--- config.mk ---
export PLATFORM = asap7
export DESIGN_NAME = rgbw_frame_sched
export DESIGN_NICKNAME = d
export VERILOG_FILES = /design/src/rtl/rgbw_frame_sched.sv
export SDC_FILE = /design/constraint.sdc
export NUM_CORES = 1
export LEC_CHECK = 0
export ABC_CLOCK_PERIOD_IN_PS = 290
export BUFFER_PORTS_ARGS = -buffer_cell BUFx2_ASAP7_75t_R
export CAP_MARGIN = 0
export CORE_MARGIN = 1
export CORE_UTILIZATION = 45
export CORNER = BC
export DETAILED_ROUTE_END_ITERATION = 16
export PLACE_DENSITY = 0.73
export SKIP_LAST_GASP = 1
export SLEW_MARGIN = 10
export SYNTH_ARGS = -nofsm -noshare
export SYNTH_HDL_FRONTEND = slang
export SYNTH_SLANG_ARGS = --single-unit
--- constraint.sdc ---
# times in ps, capacitances in fF
create_clock -name clk -period 290 [get_ports clk]
set_input_delay 14.5 -clock clk [delete_from_list [all_inputs] [get_ports clk]]
set_output_delay 14.5 -clock clk [all_outputs]
set_load 1 [all_outputs]
--- src/rtl/rgbw_frame_sched.sv ---
`default_nettype none
`timescale 1ns/1ps
// ============================================================================
// Module   : rgbw_frame_sched
// Purpose  : Two-source RGBW pixel frame scheduler feeding a write FIFO.
//            Grants one source per frame and forwards its GRB pixels as
//            tagged 32-bit FIFO words. Truncates over-long frames and times
//            out stalled frames. Every completed or timed-out frame is
//            closed with a stream-reset word (32'hC000_0000).
// Options  : RGBW_SCHED_RR_EN - round-robin arbitration between the two
//            sources. When undefined, s0 has fixed priority.
// Revision : 1.0 - initial release
// ============================================================================
module rgbw_frame_sched #(
  parameter int MAX_PIXELS    = 300,
  parameter int WATCHDOG_CLKS = 9600
) (
  input  logic        clk,
  input  logic        rst_n,
  input  logic        in_s0_valid,
  input  logic        in_s1_valid,
  input  logic [23:0] in_s0_data,
  input  logic [23:0] in_s1_data,
  input  logic        in_s0_last,
  input  logic        in_s1_last,
  output logic        out_s0_ready,
  output logic        out_s1_ready,
  input  logic        in_wr_fifo_full,
  output logic        out_wr_fifo_en,
  output logic [31:0] out_wr_fifo_data,
  output logic [1:0]  out_grant,
  output logic        out_frame_abort,
  output logic        out_busy
);

  localparam int CNT_W = $clog2(MAX_PIXELS + 1);
  localparam int WD_W  = $clog2(WATCHDOG_CLKS + 1);

  // Count values compared before the increment, so the compare fires on the
  // transfer / idle clock that makes the counter reach its limit.
  localparam logic [CNT_W-1:0] C_PIX_LAST = CNT_W'(MAX_PIXELS - 1);
  localparam logic [CNT_W-1:0] C_PIX_ONE  = CNT_W'(1);
  localparam logic [WD_W-1:0]  C_WD_LAST  = WD_W'(WATCHDOG_CLKS - 1);
  localparam logic [WD_W-1:0]  C_WD_ONE   = WD_W'(1);

  localparam logic [31:0] C_RST_WORD  = 32'hC000_0000;
  localparam logic [7:0]  C_PIX_TAG   = 8'h80;

  localparam logic [1:0] S_IDLE     = 2'd0;
  localparam logic [1:0] S_STREAM   = 2'd1;
  localparam logic [1:0] S_DRAIN    = 2'd2;
  localparam logic [1:0] S_RST_WORD = 2'd3;

  logic [1:0]       state_q,   state_d;
  logic [1:0]       grant_q,   grant_d;
  logic [CNT_W-1:0] pix_cnt_q, pix_cnt_d;
  logic [WD_W-1:0]  wd_cnt_q,  wd_cnt_d;
`ifdef RGBW_SCHED_RR_EN
  // 0: s0 wins a tie, 1: s1 wins a tie
  logic             prio_q,    prio_d;
`endif

  logic [1:0]  arb_pick;
  logic        own_valid;
  logic        own_last;
  logic [23:0] own_data;
  logic        own_ready;
  logic        xfer;
  logic        pix_limit_hit;
  logic        wd_tick;
  logic        wd_expire;

  // Route the current owner's handshake signals onto a single channel
  always_comb begin
    own_valid = 1'b0;
    own_last  = 1'b0;
    own_data  = 24'h0;
    if (grant_q[0]) begin
      own_valid = in_s0_valid;
      own_last  = in_s0_last;
      own_data  = in_s0_data;
    end else if (grant_q[1]) begin
      own_valid = in_s1_valid;
      own_last  = in_s1_last;
      own_data  = in_s1_data;
    end
  end

  // Pick the next frame owner from the sources requesting in IDLE
  always_comb begin
    arb_pick = 2'b00;
    if (in_s0_valid && in_s1_valid) begin
`ifdef RGBW_SCHED_RR_EN
      arb_pick = prio_q ? 2'b10 : 2'b01;
`else
      arb_pick = 2'b01;
`endif
    end else if (in_s0_valid) begin
      arb_pick = 2'b01;
    end else if (in_s1_valid) begin
      arb_pick = 2'b10;
    end
  end

  // DRAIN swallows words regardless of FIFO state; STREAM honours back-pressure
  assign own_ready = ((state_q == S_STREAM) && !in_wr_fifo_full) ||
                     (state_q == S_DRAIN);
  assign xfer      = own_valid && own_ready;

  // A non-last word that fills the frame budget truncates the frame
  assign pix_limit_hit = (state_q == S_STREAM) && xfer && !own_last &&
                         (pix_cnt_q == C_PIX_LAST);

  // Idle clocks only count when the FIFO could have taken a word
  assign wd_tick   = (state_q == S_STREAM) && !own_valid && !in_wr_fifo_full;
  assign wd_expire = wd_tick && (wd_cnt_q == C_WD_LAST);

  // State and bookkeeping registers
  always_ff @(posedge clk or negedge rst_n) begin
    if (!rst_n) begin
      state_q   <= S_IDLE;
      grant_q   <= 2'b00;
      pix_cnt_q <= '0;
      wd_cnt_q  <= '0;
`ifdef RGBW_SCHED_RR_EN
      prio_q    <= 1'b0;
`endif
    end else begin
      state_q   <= state_d;
      grant_q   <= grant_d;
      pix_cnt_q <= pix_cnt_d;
      wd_cnt_q  <= wd_cnt_d;
`ifdef RGBW_SCHED_RR_EN
      prio_q    <= prio_d;
`endif
    end
  end

  // Next-state, grant, counters and arbitration pointer
  always_comb begin
    state_d   = state_q;
    grant_d   = grant_q;
    pix_cnt_d = pix_cnt_q;
    wd_cnt_d  = wd_cnt_q;
`ifdef RGBW_SCHED_RR_EN
    prio_d    = prio_q;
`endif
    case (state_q)
      S_IDLE: begin
        if (arb_pick != 2'b00) begin
          grant_d   = arb_pick;
          pix_cnt_d = '0;
          wd_cnt_d  = '0;
          state_d   = S_STREAM;
        end
      end
      S_STREAM: begin
        if (xfer) begin
          wd_cnt_d  = '0;
          pix_cnt_d = pix_cnt_q + C_PIX_ONE;
          if (own_last) begin
            state_d = S_RST_WORD;
          end else if (pix_limit_hit) begin
            state_d = S_DRAIN;
          end
        end else if (wd_tick) begin
          if (wd_expire) begin
            state_d = S_RST_WORD;
          end else begin
            wd_cnt_d = wd_cnt_q + C_WD_ONE;
          end
        end
      end
      S_DRAIN: begin
        if (xfer && own_last) begin
          state_d = S_RST_WORD;
        end
      end
      S_RST_WORD: begin
        if (!in_wr_fifo_full) begin
          grant_d = 2'b00;
          state_d = S_IDLE;
`ifdef RGBW_SCHED_RR_EN
          // The source that just finished yields the next tie
          prio_d  = grant_q[0];
`endif
        end
      end
      default: begin
        state_d = S_IDLE;
        grant_d = 2'b00;
      end
    endcase
  end

  // Handshake, FIFO write and abort outputs decoded from the current state
  always_comb begin
    out_s0_ready     = 1'b0;
    out_s1_ready     = 1'b0;
    out_wr_fifo_en   = 1'b0;
    out_wr_fifo_data = 32'h0;
    out_frame_abort  = 1'b0;
    case (state_q)
      S_STREAM: begin
        out_s0_ready    = grant_q[0] && !in_wr_fifo_full;
        out_s1_ready    = grant_q[1] && !in_wr_fifo_full;
        out_frame_abort = pix_limit_hit || wd_expire;
        if (xfer) begin
          out_wr_fifo_en   = 1'b1;
          out_wr_fifo_data = {C_PIX_TAG, own_data};
        end
      end
      S_DRAIN: begin
        out_s0_ready = grant_q[0];
        out_s1_ready = grant_q[1];
      end
      S_RST_WORD: begin
        if (!in_wr_fifo_full) begin
          out_wr_fifo_en   = 1'b1;
          out_wr_fifo_data = C_RST_WORD;
        end
      end
      default: begin
      end
    endcase
  end

  assign out_grant = grant_q;
  assign out_busy  = (state_q != S_IDLE);

endmodule
`default_nettype wire

# After elaboration in Yosys (flattened, before gate mapping)
# Index checks and enable logic that the tools add are counted.
word_totals:
  register_bits: 27
  out_inout_bits: 39
classes:
  mux: 37
  eq_ne: 13
  add_sub_neg: 2
  n_reduce_logical: 26
ops:
  columns: ["cell", "count"]
  rows:
  - ["32-bit 2-to-1 mux", 2]
  - ["32-bit case mux with 2 select lines", 1]
  - ["14-bit 2-to-1 mux", 4]
  - ["24-bit 2-to-1 mux", 2]
  - ["14-bit case mux with 2 select lines", 1]
  - ["2-bit 2-to-1 mux", 12]
  - ["9-bit 2-to-1 mux", 2]
  - ["9-bit case mux with 2 select lines", 1]
  - ["14-bit by 1-bit adder with 14-bit output, second input constant", 1]
  - ["14-bit equality test, second input constant", 1]
  - ["1-bit logical AND", 12]
  - ["9-bit by 1-bit adder with 9-bit output, second input constant", 1]
  - ["9-bit equality test, second input constant", 1]
  - ["3-bit inequality test, second input constant", 3]
  - ["2-bit case mux with 4 select lines", 1]
  - ["2-bit nonzero test", 4]
  - ["1-bit 2-to-1 mux", 7]
  - ["2-bit inequality test, second input constant", 3]
  - ["1-bit case mux with 2 select lines", 3]
  - ["3-bit AND reduction", 2]
  - ["6-bit AND reduction", 1]
  - ["2-bit equality test, second input constant", 2]
  - ["4-bit inequality test, second input constant", 1]
  - ["2-bit case mux with 2 select lines", 1]
  - ["other kinds (6)", 9]

# Longest topological paths before layout
# Gate-level depths: netlist of run 1.
depth:
  word_depth: 11
  mapped_depth: 8
  depth_no_buf: 6

# Least setup slack after synthesis of run 1
# No wires, ideal clock.
synth_path:
  path_type: "register -> register"
  startpoint: "reg wd_cnt_q[0]"
  endpoint: "reg wd_cnt_q[10]"
  setup_time_ps: 14.8
  period_less_slack_ps: 247.3
  setup_slack_ps: 42.7
  stages_incl_launch_ff: 8
  t_arrival_ps: 232.6
  cell_sequence: "DFFASRHQNx1 > OR5x1 > BUFx3 > OR3x2 > AO221x2 > OAI21x1 > BUFx6f > OA211x2"
synth_via:
  elab_chain_cells: 5
  elab_cells_between_ends: 9
  classes_between: "add/sub: 1; eq/ne: 2; mux: 4; reduce/logical: 2"
synth_lines:
  columns: ["element", "line_no", "source"]
  rows:
  - ["from (decl)", "57", "logic [WD_W-1:0] wd_cnt_q, wd_cnt_d;"]
  - ["from (signal assigned)", "132", "wd_cnt_q <= wd_cnt_d;"]
  - ["14-bit by 1-bit adder with 14-bit output", "170", "wd_cnt_d = wd_cnt_q + C_WD_ONE;"]
  - ["14-bit 2-to-1 mux", "167", "if (wd_expire) begin"]
  - ["14-bit 2-to-1 mux", "166", "end else if (wd_tick) begin"]
  - ["14-bit 2-to-1 mux", "158", "if (xfer) begin"]
  - ["14-bit case mux with 2 select lines", "148", "case (state_q)"]
# Several ways; a longest one is shown, not always the timed one. The select of a mux whose other input is x is not followed.
# A chain may end at the register's enable or synchronous reset.

# Worst setup path after layout of run 1
layout_path:
  startpoint: "reg wd_cnt_q[3]"
  endpoint: "reg wd_cnt_q[1]"
layout_via:
  elab_chain_cells: 4
layout_lines:
  columns: ["element", "line_no", "source"]
  rows:
  - ["14-bit equality test", "116", "assign wd_expire = wd_tick && (wd_cnt_q == C_WD_LAST);"]
  - ["1-bit logical AND", "116", null]
  - ["3-bit inequality test (no line)", null, null]
  - ["4-bit AND reduction (no line)", null, null]
# Every way passes these cells.

==> results of run 1 <==
-- kinds of logic after synthesis --
family | share of synthesized area
buffers and inverters | 0.0850
AO/OA/AOI/OAI | 0.318
AND/OR/NAND/NOR | 0.260
flip-flops | 0.324
XOR/XNOR | 0.0102
other | 0.00277
-- repair_timing --
action / in CTS / in global routing
hold buffers: 3 / 0
hold endpoints to repair: 28 / 0
setup buffers: 0 / 0
resized for setup: 0 / 0
-- layout make-up --
cell class              count  area, sq um  share of cell area
clock buffers               4        0.292             0.00726
flip-flops and latches     27         10.2               0.255
tie cells                  33         1.44              0.0359
well taps                  60         1.75              0.0436
inverters                  18        0.802              0.0200
multi-input cells         175         18.6               0.462
repair buffers             96         7.09               0.176
-- cell usage after synthesis, types with 2 or more instances --
cell type | number | area share
OR3x4 | 2 | 0.0083
DFFASRHQNx1 | 27 | 0.32
AO21x1 | 11 | 0.030
OR5x1 | 2 | 0.0074
AOI21x1 | 7 | 0.026
OR4x2 | 4 | 0.015
BUFx2 | 17 | 0.039
AO22x1 | 25 | 0.10
OAI21x1 | 17 | 0.063
OR3x2 | 2 | 0.0065
AND3x1 | 5 | 0.014
OR3x1 | 10 | 0.028
OR2x2 | 6 | 0.017
BUFx6f | 2 | 0.0092
OA21x2 | 9 | 0.029
OAI22x1 | 2 | 0.0092
AND4x1 | 3 | 0.0097
AND2x2 | 28 | 0.078
XNOR2x2 | 2 | 0.010
OR4x1 | 3 | 0.0097
AND3x2 | 3 | 0.0097
NOR2x1 | 9 | 0.025
OA211x2 | 9 | 0.033
NAND2x1 | 12 | 0.033
BUFx3 | 2 | 0.0055
INVx1 | 17 | 0.024
-- metrics by stage --
step           instances  worst slack [ps]  utilization  hold WS, ps
5_1_grt              413              25.8        0.596         2.14
2_1_floorplan        275              42.7            -        -2.40
3_5_place_dp         406              35.0        0.589         31.6
6_report             413              30.6        0.596         4.07
4_1_cts              413              33.0        0.596         3.27
3_3_place_gp         406              37.5        0.589         32.0
-- flip-flops by register name, indices dropped and copies added, names as in the netlist --
| register | cells |
|---|---|
| pix_cnt_q | 9 |
| wd_cnt_q | 14 |
| out_grant | 2 |
| state_q | 2 |
-- path summary, 6_finish.rpt --
kind                            depth (start not counted)  slack [ps]           end   startpoint
worst min register to register                          1          41   wd_cnt_q[4]  wd_cnt_q[4]
max in group asynchronous                               3         262  wd_cnt_q[10]        rst_n
worst min-delay path                                    3           4  out_grant[0]  in_s0_valid
min in group asynchronous                               3           8  out_grant[1]        rst_n
worst max-delay path                                    7          31   wd_cnt_q[1]  wd_cnt_q[3]
worst max register to register                          7          31   wd_cnt_q[1]  wd_cnt_q[3]
-- critical path, delay by kind of cell, from the launching register on --
kind	cells	cell delay, ps
flops	1	55
compound gates	4	102
simple gates	2	69
buf+inv	1	29
-- per-layer routing --
metal	vias to the layer above	GRT usage	share of wire
M7	-	0	0
M6	0	0	0
M5	0	0.0422	0.096
M4	70	0.0268	0.10
M3	196	0.155	0.45
M2	1386	0.184	0.35
M1	1048	-	-
-- report_power, final --
part	leakage (nW)	internal [W]	total, W	switching [W]
Combinational	17.6	0.000190	0.000420	0.000230
Sequential	2.80	0.000142	0.000176	0.0000338
Clock	0.174	0.0000186	0.0000609	0.0000423
Total	20.6	0.000351	0.000657	0.000306
==> flow_metrics.tcl, run 1 <==
set metrics [dict create \
    status "finished clean" \
    yosysWarnings 1 \
    grt_overflow 0 \
    synth-async-reset-ratio 1.00 \
    grt_max_degree 28 \
    hold_class "input pin to register" \
    wire_per_inst_microns 1.81 \
    final_common_cell "BUFx2" \
    drt-m2-wl_microns 262 \
    clk_path_buf_depth 2 \
    synthDistinctLibCells 34 \
    worstSkewPairLatency_ps 39 \
    routed-wl-m3_microns 336 \
    max_slew_margin 0.685 \
    ys_seq_area_frac 0.324 \
    dpl_cell_area_sq_um 39.7 \
    setup_violations 0 \
    start_kind "register" \
    synth_area_sq_um 31.6 \
    rsz0062_at_grt "no" \
    final_area_sq_um 40.2 \
    dr_wl_m4_microns 76 \
    syn2layout_area_growth_pct 27.3 \
    initial_utilization 0.469 \
    cp.required_ps 327 \
    drive_gt1_frac 0.479 \
    critPathSlowestCell "DFFASRHQNx1" \
    min_period_over_period 0.894 \
    ir_drop_v 0.00531 \
    arrival_ps 296 \
    antenna_cells 0 \
    max_stage_delay_ps 55 \
    layout_common_cells "94 x BUFx2, 28 x AND2x2, 27 x DFFASRHQNx1, 27 x TIEHIx1, 25 x AO22x1" \
    path_common_cell "OAI21x1" \
    cts_root_buffer "BUFx2" \
    avgSynthCellArea_sq_um 0.129 \
    num-fill-cells 384 \
    die_width_microns 10.4 \
    drtIter0Drc 71 \
    critPathMaxFanout 11 \
    cap_violations 0 \
    cts_tree "done" \
    cts_buffers 3 \
    hold_viol 0 \
    finClkSkew_ps 5.34 \
    drv_slew 0 \
    clock.fmax_mhz 3860 \
    gp_congestion 0.564 \
    cp_cell_sequence "OR5x1 -> OR3x2 -> AO221x2 -> OAI21x1 -> BUFx3 -> OAI21x1 -> OA211x2" \
    io_buffers 87 \
    tns_ps 0 \
    dpl.hpwl_microns 595 \
    cts.clk_slew.worst_paths_ps 35 \
    wirelength_microns 748 \
    io_pins 94 \
    crit_type "register to register" \
    drt-pass1-iter-count 4 \
    min_period_ps 259 \
    dieHeight_microns 10.4 \
    ant_nets 0 \
    grt_pass1_vias 2492 \
    ys_seq_elements 27 \
    die_area_sq_um 108 \
    grt_pass1_wl_microns 1170 \
    via_per_inst 6.54 \
    htreeDepth 1 \
    grt_use_total 0.0829 \
    tightest_slew_ps 101 \
    leakage_nw 20.6 \
    ys.flop_type "DFFASRHQNx1" \
    fin_nets 409 \
    cp-end-kind "register" \
    clock-sinks 27 \
    p_total_w 0.000657 \
    syn_inst 244 \
    core_area_sq_um 67.4 \
    num_vias 2700 \
    drc 0 \
    pwr_density_cell_nw_per_um2 16400 \
    rows 30 \
]
Power figures use the tool's default switching activity.
==> inputs of run 2 (changes only) <==
--- a/config.mk
+++ b/config.mk
@@ -5,6 +5,7 @@
 export SDC_FILE = /design/constraint.sdc
 export NUM_CORES = 1
 export LEC_CHECK = 0
+export ABC_AREA = 1
 export ABC_CLOCK_PERIOD_IN_PS = 290
 export BUFFER_PORTS_ARGS = -buffer_cell BUFx2_ASAP7_75t_R
 export CAP_MARGIN = 0
@@ -12,7 +13,7 @@
 export CORE_UTILIZATION = 45
 export CORNER = BC
 export DETAILED_ROUTE_END_ITERATION = 16
-export PLACE_DENSITY = 0.73
+export PLACE_DENSITY = 0.72
 export SKIP_LAST_GASP = 1
 export SLEW_MARGIN = 10
 export SYNTH_ARGS = -nofsm -noshare
==> run 2 against run 1 <==
  * Register-to-register slack better by 15 ps
  * Cell count up 13%
  * Global-route usage down 0.25 points
  * Synthesized cell count up 18%
  * Clock skew down 1.6 ps
  * Critical path depth down 1
  * Die area up 9.6%
  * Clock power up 36%
==> flow_metrics.tcl, run 2 <==
set metrics [dict create \
    status "finished clean" \
    tightest_slew_ps 98.1 \
    clk_path_buf_depth 2 \
    cp_cell_sequence "NAND2x2 -> NOR2x2 -> NAND2x1 -> INVx2 -> AO32x1 -> BUFx2" \
    synthDistinctLibCells 29 \
    initial_utilization 0.465 \
    dr_wl_m4_microns 98 \
    drt-m2-wl_microns 327 \
    worstSkewPairLatency_ps 39 \
    antenna_cells 0 \
    yosys-top-cells-count "36 x NOR2x1, 32 x NAND2x1, 30 x AND2x2" \
    ir_drop_v 0.00536 \
    cp-end-kind "output port" \
    avgSynthCellArea_sq_um 0.123 \
    switching_share 0.514 \
    arrival_ps 239 \
    drive_gt1_frac 0.389 \
    cts_tree "done" \
    synth_top_cell_area_share 0.290 \
    min_period_over_period 0.875 \
    cp_num_cells 6 \
    synthTopCellsByArea "DFFASRHQNx1 29%, AO22x1 9.3%, NOR2x1 8.9%" \
    die_width_microns 10.9 \
    max_slew_margin 0.693 \
    wirelength_microns 768 \
    grt_pass1_vias 2678 \
    grt_max_degree 28 \
    p_int_w 0.000337 \
    rsz0062_at_grt "no" \
    wire_per_inst_microns 1.65 \
    grt_overflow 0 \
    clock.fmax_mhz 3940 \
    htreeDepth 1 \
    tns_ps 0 \
    io_pins 94 \
    synth-async-reset-ratio 1.00 \
    cts_buffers 3 \
    grt_pass1_wl_microns 1290 \
    syn_inst 288 \
    min_period_ps 254 \
    ys.flop_type "DFFASRHQNx1" \
    yosysWarnings 1 \
    postCtsSetupRepairBufs 0 \
    cts.clk_slew.worst_paths_ps 36 \
    num_vias 2836 \
    layout_common_cells "93 x BUFx2, 36 x NOR2x1, 32 x NAND2x1" \
    drt-pass1-iter-count 2 \
    routed-wl-m3_microns 333 \
    num-fill-cells 474 \
    ant_nets 0 \
    final_common_cell "BUFx2" \
    gp_congestion 0.544 \
    leakage_nw 23.0 \
    via_per_inst 6.10 \
    dieHeight_microns 10.9 \
    r2r_start "out_grant[0]" \
    crit_type "register to output port" \
    holdCritStartpoint "in_s1_valid" \
    drv_slew 0 \
    pwr-share-comb 0.646 \
    grt_use_total 0.0804 \
    drc 0 \
    pwr_density_cell_nw_per_um2 15600 \
    core_area_sq_um 76.0 \
    pwr-share-clk 0.120 \
    dpl.hpwl_microns 621 \
    hold_class "input pin to register" \
    placed_cells 458 \
    largest_register_ff_count 14 \
    finClkSkew_ps 3.78 \
    die_area_sq_um 118 \
    fin_nets 457 \
    synth.most_common_cell "NOR2x1" \
    top_regs "wd_cnt_q (14), pix_cnt_q (9)" \
    crit_family "flip-flops" \
    worstRegToRegCells 8 \
    synth_area_leader_cell "DFFASRHQNx1" \
    power_switching_w 0.000357 \
    min_to "out_grant[1]" \
    clock-sinks 27 \
    ys_seq_area_frac 0.290 \
    seq_power_share 0.234 \
    whs_path_depth 3 \
    drtIter0Drc 52 \
    ys_seq_elements 27 \
    cap_violations 0 \
    max_stage_delay_ps 68 \
    io_buffers 87 \
    synth_area_sq_um 35.3 \
    setup_violations 0 \
    critPathMaxFanout 26 \
    ff2ff_setup_slack_ps 46 \
    start_kind "register" \
    cts_root_buffer "BUFx2" \
    reg2reg_to "pix_cnt_q[2]" \
    holdWs_ps 0.790 \
    path_buf_inv 2 \
    regMostFlops "wd_cnt_q" \
    instances_no_fill 465 \
    critPathSlowestCell "DFFASRHQNx1" \
    rows 32 \
    hold_viol 0 \
    syn2layout_area_growth_pct 26.1 \
    cp.required_ps 276 \
]
==> run 2: timing repair <==
item                       in CTS  in global routing
setup endpoints to repair       0                 11
hold buffers                    3                  0
hold endpoints to repair       28                  0
gates resized for setup         0                  1
==> run 2: cell families (layout without fill, tap and decap cells) <==
group / Yosys count / count (layout) / share of synthesized area
AOI/OAI and AO/OA: 83 / 83 / 0.274
xor gates and xnor gates: 2 / 2 / 0.00908
buffers and inverters: 51 / 133 / 0.0863
DFF: 27 / 27 / 0.290
other: 2 / 33 / 0.00248
and+or+nand+nor: 123 / 123 / 0.338
==> run 2: how the worst max path moves through the flow <==
| stage | start | to |
|---|---|---|
| 6_report | state_q[1] | out_frame_abort |
| 5_1_grt | state_q[1] | out_frame_abort |
| 4_1_cts | state_q[1] | out_frame_abort |
| 3_5_place_dp | out_grant[0] | pix_cnt_q[2] |
| 3_3_place_gp | out_grant[0] | pix_cnt_q[2] |
| 2_1_floorplan | wd_cnt_q[0] | wd_cnt_q[10] |
==> run 2: power groups by stage <==
stage,Sequential (W),Combinational [W],Clock (W)
after detailed placement,0.000165,0.000450,0
after global routing,0.000164,0.000473,0.0000868
final,0.000162,0.000448,0.0000831
after CTS,0.000162,0.000452,0.0000836
after global placement,0.000164,0.000447,0
after floorplan,0.000156,0.000404,0
==> run 2: per-stage QoR <==
| step | total power (W) | util | instance area, sq um | setup WS, ps |
|---|---|---|---|---|
| 2_1_floorplan | 0.000561 | - | 36.7 | 61.0 |
| 3_3_place_gp | 0.000611 | 0.577 | 43.9 | 57.1 |
| 3_5_place_dp | 0.000615 | 0.577 | 43.9 | 52.2 |
| 4_1_cts | 0.000698 | 0.586 | 44.5 | 11.0 |
| 5_1_grt | 0.000724 | 0.586 | 44.5 | 24.2 |
| 6_report | 0.000694 | 0.586 | 44.5 | 36.3 |
==> run 2: layout make-up <==
cell class                 count  area [sq um]  share of cell area
clock buffer                   4         0.452              0.0101
inverter                      35          1.68              0.0376
multi-input combinational    208          22.0               0.493
sequential                    27          10.2               0.230
tap                           64          1.87              0.0419
tie                           33          1.44              0.0324
timing repair buffer          94          6.91               0.155
==> run 2: per-layer routing <==
metal	up-vias	GRT usage	part of all wire
M1	1136	-	-
M2	1518	0.212	0.43
M5	0	0.0132	0.010
M3	171	0.143	0.43
M7	-	0	0
M6	0	0	0
M4	11	0.0241	0.13
==> run 2: worst register-to-register path, stage by stage (launching register included) <==
cell         delay, ps
DFFASRHQNx1         60
INVx2               20
NAND2x2             12
OAI21x1             19
AOI21x1             38
NOR2x2              36
INVx3               16
OA21x2              19
AND2x4              13
